==> src/rtl/fft_mem_ctrl.sv <==
// Address/strobe sequencer for an in-place radix-2 DIT FFT working memory.
// Bit-reversed load, per-stage butterfly read/write pattern, natural-order unload.
module fft_mem_ctrl #(
  parameter int unsigned N    = 16,
  parameter int unsigned SIZE = 4
) (
  input  logic            clk,
  input  logic            rst_n,
  input  logic            start,
  input  logic            in_valid,
  input  logic            bf_done,
  output logic            busy,
  output logic            load_data,
  output logic [SIZE:0]   invert_adr,
  output logic            en_rd_1,
  output logic            en_rd_2,
  output logic [SIZE:0]   rd_ptr,
  output logic            en_wr,
  output logic [SIZE:0]   wr_ptr,
  output logic            wr_sel,
  output logic [SIZE-2:0] twiddle_idx,
  output logic [SIZE-1:0] stage,
  output logic            out_valid,
  output logic            done
);

  typedef logic [SIZE-1:0] cnt_t;
  typedef logic [SIZE:0]   adr_t;
  typedef logic [SIZE-2:0] tw_t;

  typedef enum logic [3:0] {
    StIdle, StLoad, StGap, StReadA, StReadB, StWaitBf, StWriteA, StWriteB, StUnload, StFin
  } state_e;

  localparam cnt_t CntLast   = cnt_t'(N - 1);
  localparam cnt_t PairLast  = cnt_t'(N / 2 - 1);
  localparam cnt_t StageLast = cnt_t'(SIZE - 1);

  state_e state_q, state_d;
  cnt_t   cnt_q, cnt_d;
  cnt_t   s_q, s_d;
  logic   gap_q, gap_d;
  logic   gap_to_unload_q, gap_to_unload_d;

  logic busy_q, busy_d;
  logic load_data_q, load_data_d;
  adr_t invert_adr_q, invert_adr_d;
  logic en_rd_1_q, en_rd_1_d;
  logic en_rd_2_q, en_rd_2_d;
  adr_t rd_ptr_q, rd_ptr_d;
  logic en_wr_q, en_wr_d;
  adr_t wr_ptr_q, wr_ptr_d;
  logic wr_sel_q, wr_sel_d;
  tw_t  twiddle_q, twiddle_d;
  cnt_t stage_q, stage_d;
  logic out_valid_q, out_valid_d;
  logic done_q, done_d;

  cnt_t cnt_rev;
  adr_t h, mask, p_ext, adr_a, adr_b;

  always_comb begin
    cnt_rev = '0;
    for (int i = 0; i < SIZE; i++) begin
      cnt_rev[i] = cnt_q[SIZE-1-i];
    end
  end

  // Butterfly pair addresses: insert a zero bit at position s of the pair index.
  always_comb begin
    h     = adr_t'(1) << s_q;
    mask  = h - adr_t'(1);
    p_ext = {1'b0, cnt_q};
    adr_a = ((p_ext & ~mask) << 1) | (p_ext & mask);
    adr_b = adr_a | h;
  end

  always_comb begin
    state_d         = state_q;
    cnt_d           = cnt_q;
    s_d             = s_q;
    gap_d           = gap_q;
    gap_to_unload_d = gap_to_unload_q;

    busy_d       = (state_q != StIdle);
    load_data_d  = 1'b0;
    invert_adr_d = '0;
    en_rd_1_d    = 1'b0;
    en_rd_2_d    = 1'b0;
    rd_ptr_d     = '0;
    en_wr_d      = 1'b0;
    wr_ptr_d     = '0;
    wr_sel_d     = 1'b0;
    twiddle_d    = tw_t'(p_ext & mask) << (StageLast - s_q);
    stage_d      = s_q;
    // Delayed read strobe lines up with the memory's read data.
    out_valid_d  = en_rd_1_q & ((state_q == StUnload) || (state_q == StFin));
    done_d       = 1'b0;

    case (state_q)
      StIdle: begin
        if (start) begin
          state_d = StLoad;
          cnt_d   = '0;
        end
      end
      StLoad: begin
        if (in_valid) begin
          load_data_d  = 1'b1;
          invert_adr_d = {1'b0, cnt_rev};
          cnt_d        = cnt_q + cnt_t'(1);
          if (cnt_q == CntLast) begin
            state_d         = StGap;
            cnt_d           = '0;
            s_d             = '0;
            gap_d           = 1'b0;
            gap_to_unload_d = 1'b0;
          end
        end
      end
      StGap: begin
        if (gap_q) begin
          gap_d   = 1'b0;
          state_d = gap_to_unload_q ? StUnload : StReadA;
        end else begin
          gap_d = 1'b1;
        end
      end
      StReadA: begin
        en_rd_1_d = 1'b1;
        rd_ptr_d  = adr_a;
        state_d   = StReadB;
      end
      StReadB: begin
        en_rd_2_d = 1'b1;
        rd_ptr_d  = adr_b;
        state_d   = StWaitBf;
      end
      StWaitBf: begin
        if (bf_done) begin
          state_d = StWriteA;
        end
      end
      StWriteA: begin
        en_wr_d  = 1'b1;
        wr_ptr_d = adr_a;
        wr_sel_d = 1'b0;
        state_d  = StWriteB;
      end
      StWriteB: begin
        en_wr_d  = 1'b1;
        wr_ptr_d = adr_b;
        wr_sel_d = 1'b1;
        if (cnt_q != PairLast) begin
          cnt_d   = cnt_q + cnt_t'(1);
          state_d = StReadA;
        end else begin
          cnt_d   = '0;
          gap_d   = 1'b0;
          state_d = StGap;
          if (s_q != StageLast) begin
            s_d = s_q + cnt_t'(1);
          end else begin
            gap_to_unload_d = 1'b1;
          end
        end
      end
      StUnload: begin
        en_rd_1_d = 1'b1;
        rd_ptr_d  = {1'b0, cnt_q};
        cnt_d     = cnt_q + cnt_t'(1);
        if (cnt_q == CntLast) begin
          state_d = StFin;
        end
      end
      StFin: begin
        done_d  = 1'b1;
        state_d = StIdle;
      end
      default: state_d = StIdle;
    endcase
  end

  always_ff @(posedge clk or negedge rst_n) begin
    if (!rst_n) begin
      state_q         <= StIdle;
      cnt_q           <= '0;
      s_q             <= '0;
      gap_q           <= 1'b0;
      gap_to_unload_q <= 1'b0;
      busy_q          <= 1'b0;
      load_data_q     <= 1'b0;
      invert_adr_q    <= '0;
      en_rd_1_q       <= 1'b0;
      en_rd_2_q       <= 1'b0;
      rd_ptr_q        <= '0;
      en_wr_q         <= 1'b0;
      wr_ptr_q        <= '0;
      wr_sel_q        <= 1'b0;
      twiddle_q       <= '0;
      stage_q         <= '0;
      out_valid_q     <= 1'b0;
      done_q          <= 1'b0;
    end else begin
      state_q         <= state_d;
      cnt_q           <= cnt_d;
      s_q             <= s_d;
      gap_q           <= gap_d;
      gap_to_unload_q <= gap_to_unload_d;
      busy_q          <= busy_d;
      load_data_q     <= load_data_d;
      invert_adr_q    <= invert_adr_d;
      en_rd_1_q       <= en_rd_1_d;
      en_rd_2_q       <= en_rd_2_d;
      rd_ptr_q        <= rd_ptr_d;
      en_wr_q         <= en_wr_d;
      wr_ptr_q        <= wr_ptr_d;
      wr_sel_q        <= wr_sel_d;
      twiddle_q       <= twiddle_d;
      stage_q         <= stage_d;
      out_valid_q     <= out_valid_d;
      done_q          <= done_d;
    end
  end

  assign busy        = busy_q;
  assign load_data   = load_data_q;
  assign invert_adr  = invert_adr_q;
  assign en_rd_1     = en_rd_1_q;
  assign en_rd_2     = en_rd_2_q;
  assign rd_ptr      = rd_ptr_q;
  assign en_wr       = en_wr_q;
  assign wr_ptr      = wr_ptr_q;
  assign wr_sel      = wr_sel_q;
  assign twiddle_idx = twiddle_q;
  assign stage       = stage_q;
  assign out_valid   = out_valid_q;
  assign done        = done_q;

endmodule

==> config.mk <==
export PLATFORM = asap7
export DESIGN_NAME = fft_mem_ctrl
export DESIGN_NICKNAME = d
export VERILOG_FILES = /design/src/rtl/fft_mem_ctrl.sv
export SDC_FILE = /design/constraint.sdc
export NUM_CORES = 1
export LEC_CHECK = 0
export BUFFER_PORTS_ARGS = -buffer_cell BUFx2_ASAP7_75t_R
export CAP_MARGIN = 10
export CORE_ASPECT_RATIO = 0.5
export CORE_UTILIZATION = 55
export CORNER = TC
export CTS_CLUSTER_DIAMETER = 15
export DETAILED_ROUTE_END_ITERATION = 10
export PLACE_DENSITY = 0.81
export SLEW_MARGIN = 10
export SYNTH_ARGS = -nofsm -noshare
export SYNTH_HDL_FRONTEND = slang
export SYNTH_SLANG_ARGS = --single-unit
==> constraint.sdc <==
# times in ps, capacitances in fF
create_clock -name clk -period 360 [get_ports clk]
set_clock_uncertainty 15 [all_clocks]
set_input_delay 18 -clock clk [delete_from_list [all_inputs] [get_ports clk]]
set_output_delay 18 -clock clk [all_outputs]
set_load 5 [all_outputs]
**After elaboration in Yosys (flattened, before gate mapping)**

Index checks and enable logic that the tools add are counted.

- Output and inout port bits: 30
- Word-level logic and storage cells: 102
- Input bits: 5
- Register bits: 44

- Eq/ne operators: 21
- Add/subtract/negate cells: 4
- Muxes and demuxes: 38
- Bitwise logic cells: 6
- Shift-type cells: 2
- Reduce and logical (&&, ||, !) cells: 13

Operator list:

| kind | number |
|---|---|
| 4-bit two-way mux | 17 |
| 4-bit case mux with 9 select lines | 1 |
| 4-bit by 3-bit == test with 1-bit output, second input constant | 4 |
| 2-bit inequality test, second input constant | 8 |
| 4-bit case mux with 4 select lines | 1 |
| 5-bit case mux with 3 select lines | 1 |
| 1-bit two-way mux | 14 |
| 4-bit == test, second input constant | 3 |
| 5-bit OR | 2 |
| 5-bit case mux with 2 select lines | 1 |
| 5-bit AND reduction | 2 |
| 4-bit by 1-bit adder with 4-bit output, second input constant | 2 |
| 4-bit by 2-bit == test with 1-bit output, second input constant | 2 |
| 4-bit case mux with 2 select lines | 1 |
| 4-bit nonzero test | 2 |
| 6-bit AND reduction | 1 |
| 4-bit by 5-bit AND with 5-bit output | 1 |
| 1-bit by 4-bit left shift with 5-bit output, first input constant | 1 |
| 5-bit by 1-bit subtractor with 5-bit output, second input constant | 1 |
| 4-bit AND | 1 |
| 4-bit by 1-bit == test with 1-bit output, second input constant | 1 |
| 4-bit logical NOT | 1 |
| 4-bit by 2-bit inequality test with 1-bit output, second input constant | 1 |
| 4-bit by 3-bit inequality test with 1-bit output, second input constant | 1 |
| other kinds (13) | 14 |

**Logic depth before layout (Yosys ltp)**

Gate-level depths: netlist of the first run.

- Word-level depth: 7
- Mapped depth: 7
- Depth with buffers taken out: 6

**Worst setup path before layout of the first run**

No wires, ideal clock.

- Path kind: reg2reg
- Start point: reg state_q[3]
- End point: reg s_q[2]
- Arrival: 252.3 ps
- Slack: 72.1 ps
- Stages on the path, launching flop included: 8
- Period minus slack after synthesis: 287.9 ps
- Path buffers: 1
- Setup time: 20.6 ps
- Required time: 324.4 ps
- Path through: DFFASRHQNx1 INVx4 OR4x1 BUFx6f INVx8 AND4x2 AND3x1 AO221x2

- Longest elaborated chain between the ends: 3
- Elaborated cells between the ends (all ways): 9
- Classes of those cells: eq/ne (6); mux (1); reduce/logical (2)

Ends and longest elaborated chain:

| what | RTL line | source |
|---|---|---|
| start: declaration | 39 | `state_e state_q, state_d;` |
| start signal: assignment | 186 | `state_q <= StIdle;` |
| start signal: assignment | 205 | `state_q <= state_d;` |
| 4-bit by 3-bit == test with 1-bit output or 4-bit by 1-bit == test with 1-bit output (tied branches) | 100 | `case (state_q)` |
| 2-bit inequality test (no source line) or 2-bit nonzero test (tied branches) | n/a |  |
| 5-bit AND reduction (no source line) | n/a |  |
| end signal: assignment | 188 | `s_q <= '0;` |
| end signal: assignment | 207 | `s_q <= s_d;` |
| end: declaration | 41 | `cnt_t s_q, s_d;` |

Several ways; a longest one is shown, not always the timed one.
A chain may end at the register's enable or synchronous reset.

**Worst setup path in the final report of the first run**

- Start point: reg state_q[3]
- End point: reg s_q[1]

Same word-level chain as after synthesis.

==> flow_summary.ini, run 1 <==
[timing]
tightest_slew_ps = 139
setup_tns_ps = 0
timing.final.crit_share_pct = 87.3
whs_ps = 6.92
rsz0062_at_grt = no
maxSlewViolCount = 0
setup_violations = 0
fin_crit_ps = 314
hold_viol_final = 0
max_freq_mhz = 3180
slew-limit-headroom_pct = 56.7
setup_ws_ps = 45.7

[layout]
final_cells = 373
num_antenna_cells = 0
nNetsFinal = 337
syn_to_final_growth_pct = 17.8
post-route-util_pct = 67.2
drive_gt1_share_pct = 31.2
final_cell_area_um2 = 40.4

[worst_setup_path]
reg2reg_slack_ps = 46
cp_top_family = simple AND/OR/NAND/NOR gates
critPathMaxFanout = 9
critPathRequiredTime_ps = 386
crit_start = state_q[3]
cp_num_cells = 6
cp_cell_sequence = INVx4 > OR4x1 > INVx8 > AND4x2 > AND3x1 > AO221x2
crit_path_start_kind = flip-flop
endpoint = s_q[1]
reg2reg_from = state_q[3]
end_kind = flip-flop
cpPeakStageDelay_ps = 74
slowest_stage = OR4x1
worstSetupPathType = reg2reg
crit_arrival_ps = 340
crit_buf_inv = 2
reg2regPathDepth = 6
r2r_end = s_q[1]

[power_and_ir_drop]
power_uw = 604
power.density_nw_per_um2 = 15000
power.net_switching_uw = 272
pwr-share-clk_pct = 14.5
p_sw_share_pct = 45.0
max-vdd-ir-drop_mv = 6.48
power.internal_uw = 332
leakage_nw = 29.2
p_comb_share_pct = 56.6
seqPwrFrac_pct = 28.9

[clocking]
ctsHtreeMaxLevel = 2
clock_sinks = 43
cts-root-buf = BUFx4
clock_latency_ps = 57
cts-buffers-inserted = 5
cts_buffer_depth = 2
path_clk_slew_ps = 25
cts_tree = built

[synthesis]
ys_ff_latch = 43
synth_ff_type = DFFASRHQNx1
synth_area_leaders = DFFASRHQNx1, INVx1, AND3x1
synth_top_area_cell = DFFASRHQNx1
syn_inst = 251
yosys-top-cells-count = DFFASRHQNx1, INVx1, AND3x1, NAND2x1, AND2x2
yosysTopAreaCellShare_pct = 47.6
synth_area_um2 = 34.3
seq_area_frac_synth_pct = 47.6
async_reset_ff_share_pct = 100
syn_avg_cell_area_um2 = 0.137
synth.distinct_cells = 38
synth_warnings = 1

[detailed_routing]
dr.pass1.iters = 4
drc_errors = 0
routedWlPerCell_um = 1.79
drtIter0Drc = 119
wirelength_um = 666
ant_nets = 0
via_per_inst = 6.55
num_vias = 2442

[global_routing]
grt_pass1_wl_um = 1110
track_usage_pct = 8.70
grt_max_degree = 31
grt_pass1_vias = 2251
grt-ovfl-total = 0

[run_status]
status = complete, no violations

[die]
start_util_pct = 57.1
die_h_um = 7.58
ios = 35
dieArea_um2 = 99.8
row_count = 20
die_x_um = 13.2
core_area_um2 = 60.1

[placement]
hpwl_um = 500
dpl_worst_slack_ps = 52.7
placedCellCount = 360
placed_cell_area_um2 = 39.1
gp_congestion = 0.555
io_buffers = 33

[run]
cap_viol_max_count = 0

[hold_path]
min_from = in_valid
hold_path.class = in2reg
-- per-layer routing --
metal / up-vias / routed length [µm] / GRT usage [%]
M1: 939 / - / -
M2: 1288 / 252 / 22.5
M3: 195 / 308 / 16.0
M4: 20 / 91 / 2.51
M5: 0 / 14 / 1.76
M6: 0 / 0 / 0
M7: - / 0 / 0
-- sequential cells by signal, summed over array words and instances, names as in the netlist, 3 cells and up --
signal,flops
stage,4
state_q,4
twiddle_idx,3
invert_adr,4
wr_ptr,5
rd_ptr,5
s_q,4
cnt_q,4
-- cell usage in the layout (no fill, tap or decap) --
cell type / Yosys / routed
AO221x1: 1 / 1
BUFx10: 0 / 1
AOI21x1: 4 / 4
TIEHIx1: 1 / 43
OR5x1: 1 / 1
OA21x2: 12 / 12
AOI22x1: 2 / 2
OA211x2: 6 / 6
NOR3x1: 1 / 1
INVx2: 3 / 3
BUFx3: 2 / 8
AND4x2: 1 / 1
AND4x1: 2 / 2
OAI22x1: 1 / 1
AND3x1: 18 / 18
BUFx2: 9 / 39
OR2x2: 2 / 2
AND5x1: 2 / 2
DFFASRHQNx1: 43 / 43
AND2x2: 17 / 17
XOR2x2: 1 / 1
AO221x2: 2 / 2
OR3x1: 6 / 6
BUFx4: 0 / 5
TIELOx1: 1 / 1
OAI21x1: 6 / 6
AO21x2: 1 / 1
INVx8: 1 / 1
NOR2x2: 2 / 2
NOR2x1: 11 / 11
AOI211x1: 1 / 1
AO32x1: 2 / 2
AO21x1: 15 / 15
INVx4: 1 / 2
OR4x1: 8 / 8
NAND2x1: 18 / 18
INVx1: 43 / 43
OA33x2: 1 / 1
-- worst reg2reg max path: cells and delay by family, from the launching register on --
kind                   cells  stage delay [ps]
buffers and inverters      2               39
AND/OR/NAND/NOR            3              148
AO/OA/AOI/OAI              1               23
flip-flops                 1               73
-- worst min path at each step --
stage / endpoint / depth (start not counted) / slack, ps
2_1_floorplan: busy / 0 / -18
3_5_place_dp: state_q[3] / 1 / 44
6_report: s_q[3] / 4 / 7
5_1_grt: s_q[3] / 4 / 7
3_3_place_gp: state_q[3] / 1 / 40
4_1_cts: s_q[3] / 4 / 7
-- final cells by class --
class	instances	area (µm²)
tap	40	1.17
timing repair buffer	46	3.47
multi-input combinational	144	14.4
inverter	48	2.29
clock inverter	1	0.0875
sequential	43	16.3
clock buffer	7	0.787
fill	331	19.7
tie	44	1.92
-- logic make-up (layout without fill, tap and decap cells) --
logic type                Yosys count  count (layout)  synth area share [%]
and+or+nand+nor                    89              89                  24.0
buffers and inverters              62             102                  10.3
AOI/OAI and AO/OA                  54              54                  17.4
DFF                                43              43                  47.6
other                               2              44                 0.255
xor gates and xnor gates            1               1                 0.468
-- what timing repair did --
item,CTS,global route
gates resized for setup,0,0
endpoints found under the hold margin,43,0
setup buffers,0,0
hold buffers,5,0
endpoints found under the setup margin,0,0
-- power groups by stage --
stage	Combinational, mW	Sequential (mW)	Clock [mW]
after floorplan	0.298	0.168	0
after global placement	0.333	0.178	0
after detailed placement	0.337	0.178	0
after CTS	0.339	0.174	0.0881
after global routing	0.355	0.177	0.0934
final	0.342	0.174	0.0876
Note: power is estimated with default switching activity, not from simulation.
==> inputs of run 2 (changes only) <==
--- a/config.mk
+++ b/config.mk
@@ -8,6 +8,7 @@
 export BUFFER_PORTS_ARGS = -buffer_cell BUFx2_ASAP7_75t_R
 export CAP_MARGIN = 10
 export CORE_ASPECT_RATIO = 0.5
+export CORE_MARGIN = 1.5
 export CORE_UTILIZATION = 55
 export CORNER = TC
 export CTS_CLUSTER_DIAMETER = 15
==> run 2 against run 1 <==
  * Final cell count shrank 0.54%
  * Critical endpoint is now s_q[2]
  * Critical path depth is the same
  * Via count grew 3.1%
  * Final area shrank 0.29%
  * Critical path type unchanged
==> flow_summary.ini, run 2 (same netlist as run 1, synthesis figures left out) <==
[detailed_routing]
routedWlPerCell_um = 1.82
drtIter0Drc = 80
ant_nets = 0
drc_errors = 0
dr.pass1.iters = 4
wirelength_um = 675
via_per_inst = 6.78
num_vias = 2517

[worst_setup_path]
crit_buf_inv = 2
crit_path_start_kind = flip-flop
critPathRequiredTime_ps = 386
cpPeakStageDelay_ps = 74
critPathMaxFanout = 9
cp_top_family = simple AND/OR/NAND/NOR gates
worstSetupPathType = reg2reg
crit_arrival_ps = 337
end_kind = flip-flop
slowest_stage = OR4x1
cp_cell_sequence = INVx4 > OR4x1 > INVx8 > AND4x2 > AND3x1 > AO221x2

[clocking]
cts-buffers-inserted = 5
clock_latency_ps = 57
clock_sinks = 43
cts_tree = built
cts_buffer_depth = 2
path_clk_slew_ps = 26
ctsHtreeMaxLevel = 2
cts.repair.resized = 0
cts-root-buf = BUFx4

[die]
core_area_um2 = 60.1
dieArea_um2 = 122
ios = 35
row_count = 20
die_x_um = 14.2
start_util_pct = 57.1
die_h_um = 8.58

[global_routing]
grt-ovfl-total = 0
track_usage_pct = 6.84
grt_pass1_wl_um = 1090
grt_pass1_vias = 2238
grt_max_degree = 44

[layout]
final_cell_area_um2 = 40.3
num_antenna_cells = 0
nNetsFinal = 335
syn_to_final_growth_pct = 17.5
post-route-util_pct = 67.0
drive_gt1_share_pct = 30.8
final_cell_mix = INVx1, DFFASRHQNx1, TIEHIx1

[power_and_ir_drop]
max-vdd-ir-drop_mv = 6.13
power.density_nw_per_um2 = 15000
leakage_nw = 29.2

[placement]
gp_congestion = 0.554
io_buffers = 33
hpwl_um = 529
placed_cell_area_um2 = 39.2
dpl_worst_slack_ps = 52.9

[timing]
hold_viol_final = 0
setup_ws_ps = 48.7
setup_violations = 0
timing.final.crit_share_pct = 86.5
whs_ps = 7.20
setup_tns_ps = 0
rsz0062_at_grt = no
fin_crit_ps = 311
maxSlewViolCount = 0
slew-limit-headroom_pct = 39.6
max_freq_mhz = 3210
tightest_slew_ps = 193

[hold_path]
hold_path.class = in2reg

[run]
cap_viol_max_count = 0

[run_status]
status = complete, no violations
-- run 2: worst register-to-register path, stage by stage, from the launching register on --
cell,delay [ps]
DFFASRHQNx1,73
INVx4,18
OR4x1,75
INVx8,20
AND4x2,45
AND3x1,27
AO221x2,22
-- run 2: cell type report --
cell class	instances	area [µm²]
Clock buffer	6	0.714
Clock inverter	2	0.175
Fill cell	309	19.8
Inverter	48	2.29
Multi-Input combinational cell	144	14.4
Sequential cell	43	16.3
Tap cell	40	1.17
Tie cell	44	1.92
Timing Repair Buffer	44	3.34
-- run 2: metrics by stage --
| step | cells | total power [mW] |
|---|---|---|
| after floorplan | 293 | 0.465 |
| after global placement | 361 | 0.510 |
| after detailed placement | 361 | 0.516 |
| after CTS | 371 | 0.602 |
| after global routing | 371 | 0.625 |
| final | 371 | 0.603 |
-- run 2: worst paths after layout --
check | to | from | depth (start not counted) | slack [ps]
hold / removal | s_q[3] | in_valid | 4 | 7
setup / recovery | s_q[2] | state_q[3] | 6 | 49
setup reg to reg | s_q[2] | state_q[3] | 6 | 49
min in group asynchronous | stage[3] | rst_n | 3 | 8
max in group asynchronous | done | rst_n | 3 | 279
hold reg to reg | out_valid | en_rd_1 | 2 | 48
-- run 2: per-layer routing --
| layer | GRT usage [%] | vias to the layer above | routed length (µm) |
|---|---|---|---|
| M1 | - | 935 | - |
| M2 | 17.4 | 1364 | 255 |
| M3 | 13.0 | 201 | 322 |
| M4 | 2.22 | 17 | 90 |
| M5 | 0.812 | 0 | 6 |
| M6 | 0 | 0 | 0 |
| M7 | 0 | - | 0 |
-- run 2: timing repair --
| action | 4_1_cts | 5_1_grt |
|---|---|---|
| hold buffers | 2 | 0 |
| hold endpoints to repair | 43 | 0 |
| setup buffers | 0 | 0 |
-- run 2: report_power, final --
| part | internal (mW) | total (mW) | switching [mW] |
|---|---|---|---|
| Combinational | 0.144 | 0.341 | 0.197 |
| Sequential | 0.146 | 0.175 | 0.0281 |
| Clock | 0.0397 | 0.0873 | 0.0476 |
| Total | 0.331 | 0.603 | 0.273 |
==> inputs of run 3 (changes only) <==
--- a/config.mk
+++ b/config.mk
@@ -11,6 +11,7 @@
 export CORE_MARGIN = 1.5
 export CORE_UTILIZATION = 55
 export CORNER = TC
+export CTS_BUF_LIST = BUFx8_ASAP7_75t_R
 export CTS_CLUSTER_DIAMETER = 15
 export DETAILED_ROUTE_END_ITERATION = 10
 export PLACE_DENSITY = 0.81
==> run 3 against run 2 <==
  * Utilization up 0.24 points
  * Global-route usage about the same
  * Non-clock buffer count down 1
  * Count of clock-buffer cells in the layout down 1
  * Final cell count down 0.27%
  * Register-to-register slack better by 2 ps
  * Flip-flop and latch count unchanged
  * First-iteration DRC count up 8.8%
  * Fmax up 0.57%
  * Total power up 2.2%
  * Critical path type unchanged
==> flow_summary.ini, run 3 (same netlist as run 1, synthesis figures left out) <==
[clocking]
cts_buffer_depth = 2
path_clk_slew_ps = 19
cts.repair.resized = 0
cts_tree = built
cts-buffers-inserted = 5
clock_latency_ps = 49
cts-root-buf = BUFx8
ctsHtreeMaxLevel = 2
cts_setup_buffers = 0
clock_sinks = 43

[global_routing]
grt-ovfl-total = 0
grt_max_degree = 44
track_usage_pct = 6.86
grt_pass1_wl_um = 1080
grt_pass1_vias = 2234

[die]
die_h_um = 8.58
row_count = 20
die_x_um = 14.2
core_area_um2 = 60.1
ios = 35
start_util_pct = 57.1
dieArea_um2 = 122

[worst_setup_path]
crit_path_start_kind = flip-flop
worstSetupPathType = reg2reg
slowest_stage = OR4x1
crit_arrival_ps = 326
critPathRequiredTime_ps = 376
reg2regPathDepth = 6
end_kind = flip-flop
cpPeakStageDelay_ps = 74
critPathMaxFanout = 9
cp_cell_sequence = INVx4 > OR4x1 > INVx8 > AND4x2 > AND3x1 > AO221x2

[placement]
gp_congestion = 0.554
dpl_worst_slack_ps = 52.9
placed_cell_area_um2 = 39.2
io_buffers = 33
hpwl_um = 529

[timing]
timing.final.crit_share_pct = 86.0
fin_crit_ps = 310
maxSlewViolCount = 0
slew-limit-headroom_pct = 41.6
tightest_slew_ps = 187
hold_viol_final = 0
rsz0062_at_grt = no
setup_violations = 0
setup_ws_ps = 50.5
max_freq_mhz = 3230
setup_tns_ps = 0

[power_and_ir_drop]
power.density_nw_per_um2 = 15300
max-vdd-ir-drop_mv = 6.17
leakage_nw = 29.5

[detailed_routing]
via_per_inst = 6.66
drtIter0Drc = 87
drc_errors = 0
ant_nets = 0
dr.pass1.iters = 4
num_vias = 2466
routedWlPerCell_um = 1.81
wirelength_um = 668

[layout]
num_antenna_cells = 0
syn_to_final_growth_pct = 17.9
final_cell_area_um2 = 40.4
post-route-util_pct = 67.3
drive_gt1_share_pct = 30.6
final_cell_mix = INVx1, DFFASRHQNx1, TIEHIx1
nNetsFinal = 334

[hold_path]
hold_path.class = in2async

[run_status]
status = complete, no violations

[run]
cap_viol_max_count = 0
## run 3: path summary, 6_finish.rpt
path                             from         end  slack, ps
setup / recovery           state_q[3]      s_q[2]         50
hold / removal                  rst_n    stage[0]        0.3
setup reg to reg           state_q[3]      s_q[2]         50
hold reg to reg               en_rd_1   out_valid         49
max in group asynchronous       rst_n  state_q[2]        287
min in group clk             in_valid      s_q[3]         18
## run 3: per-layer routing
| metal | track usage, % | routed length, µm | up-vias |
|---|---|---|---|
| M1 | - | - | 933 |
| M2 | 17.1 | 255 | 1335 |
| M3 | 13.0 | 321 | 176 |
| M4 | 2.18 | 81 | 22 |
| M5 | 1.29 | 10 | 0 |
| M6 | 0 | 0 | 0 |
| M7 | 0 | 0 | - |
## run 3: layout make-up
class,count,area [µm²]
timing repair buffer,43,3.27
sequential,43,16.3
fill,312,19.7
multi-input combinational,144,14.4
clock inverter,3,0.233
tie,44,1.92
tap,40,1.17
clock buffer,5,0.875
inverter,48,2.29
## run 3: timing repair
item | CTS | global route
hold buffers | 1 | 0
endpoints found under the hold margin | 43 | 0
endpoints found under the setup margin | 0 | 0
## run 3: power by group
part / total, mW / switching (mW) / internal, mW
clock network: 0.101 / 0.0497 / 0.0510
registers: 0.175 / 0.0279 / 0.147
logic: 0.341 / 0.196 / 0.144
## run 3: through the flow
stage,hold slack (ps),total power [mW],instances
6_report,0.345,0.616,370
5_1_grt,8.90,0.638,370
4_1_cts,4.00,0.616,370
3_5_place_dp,43.0,0.516,361
3_3_place_gp,41.8,0.510,361
2_1_floorplan,-18.2,0.465,293
## run 3: critical path, delay by kind of cell (launching register included)
family	cells	cell delay, ps
and+or+nand+nor	3	146
buffers and inverters	2	38
DFF	1	70
AOI/OAI and AO/OA	1	22
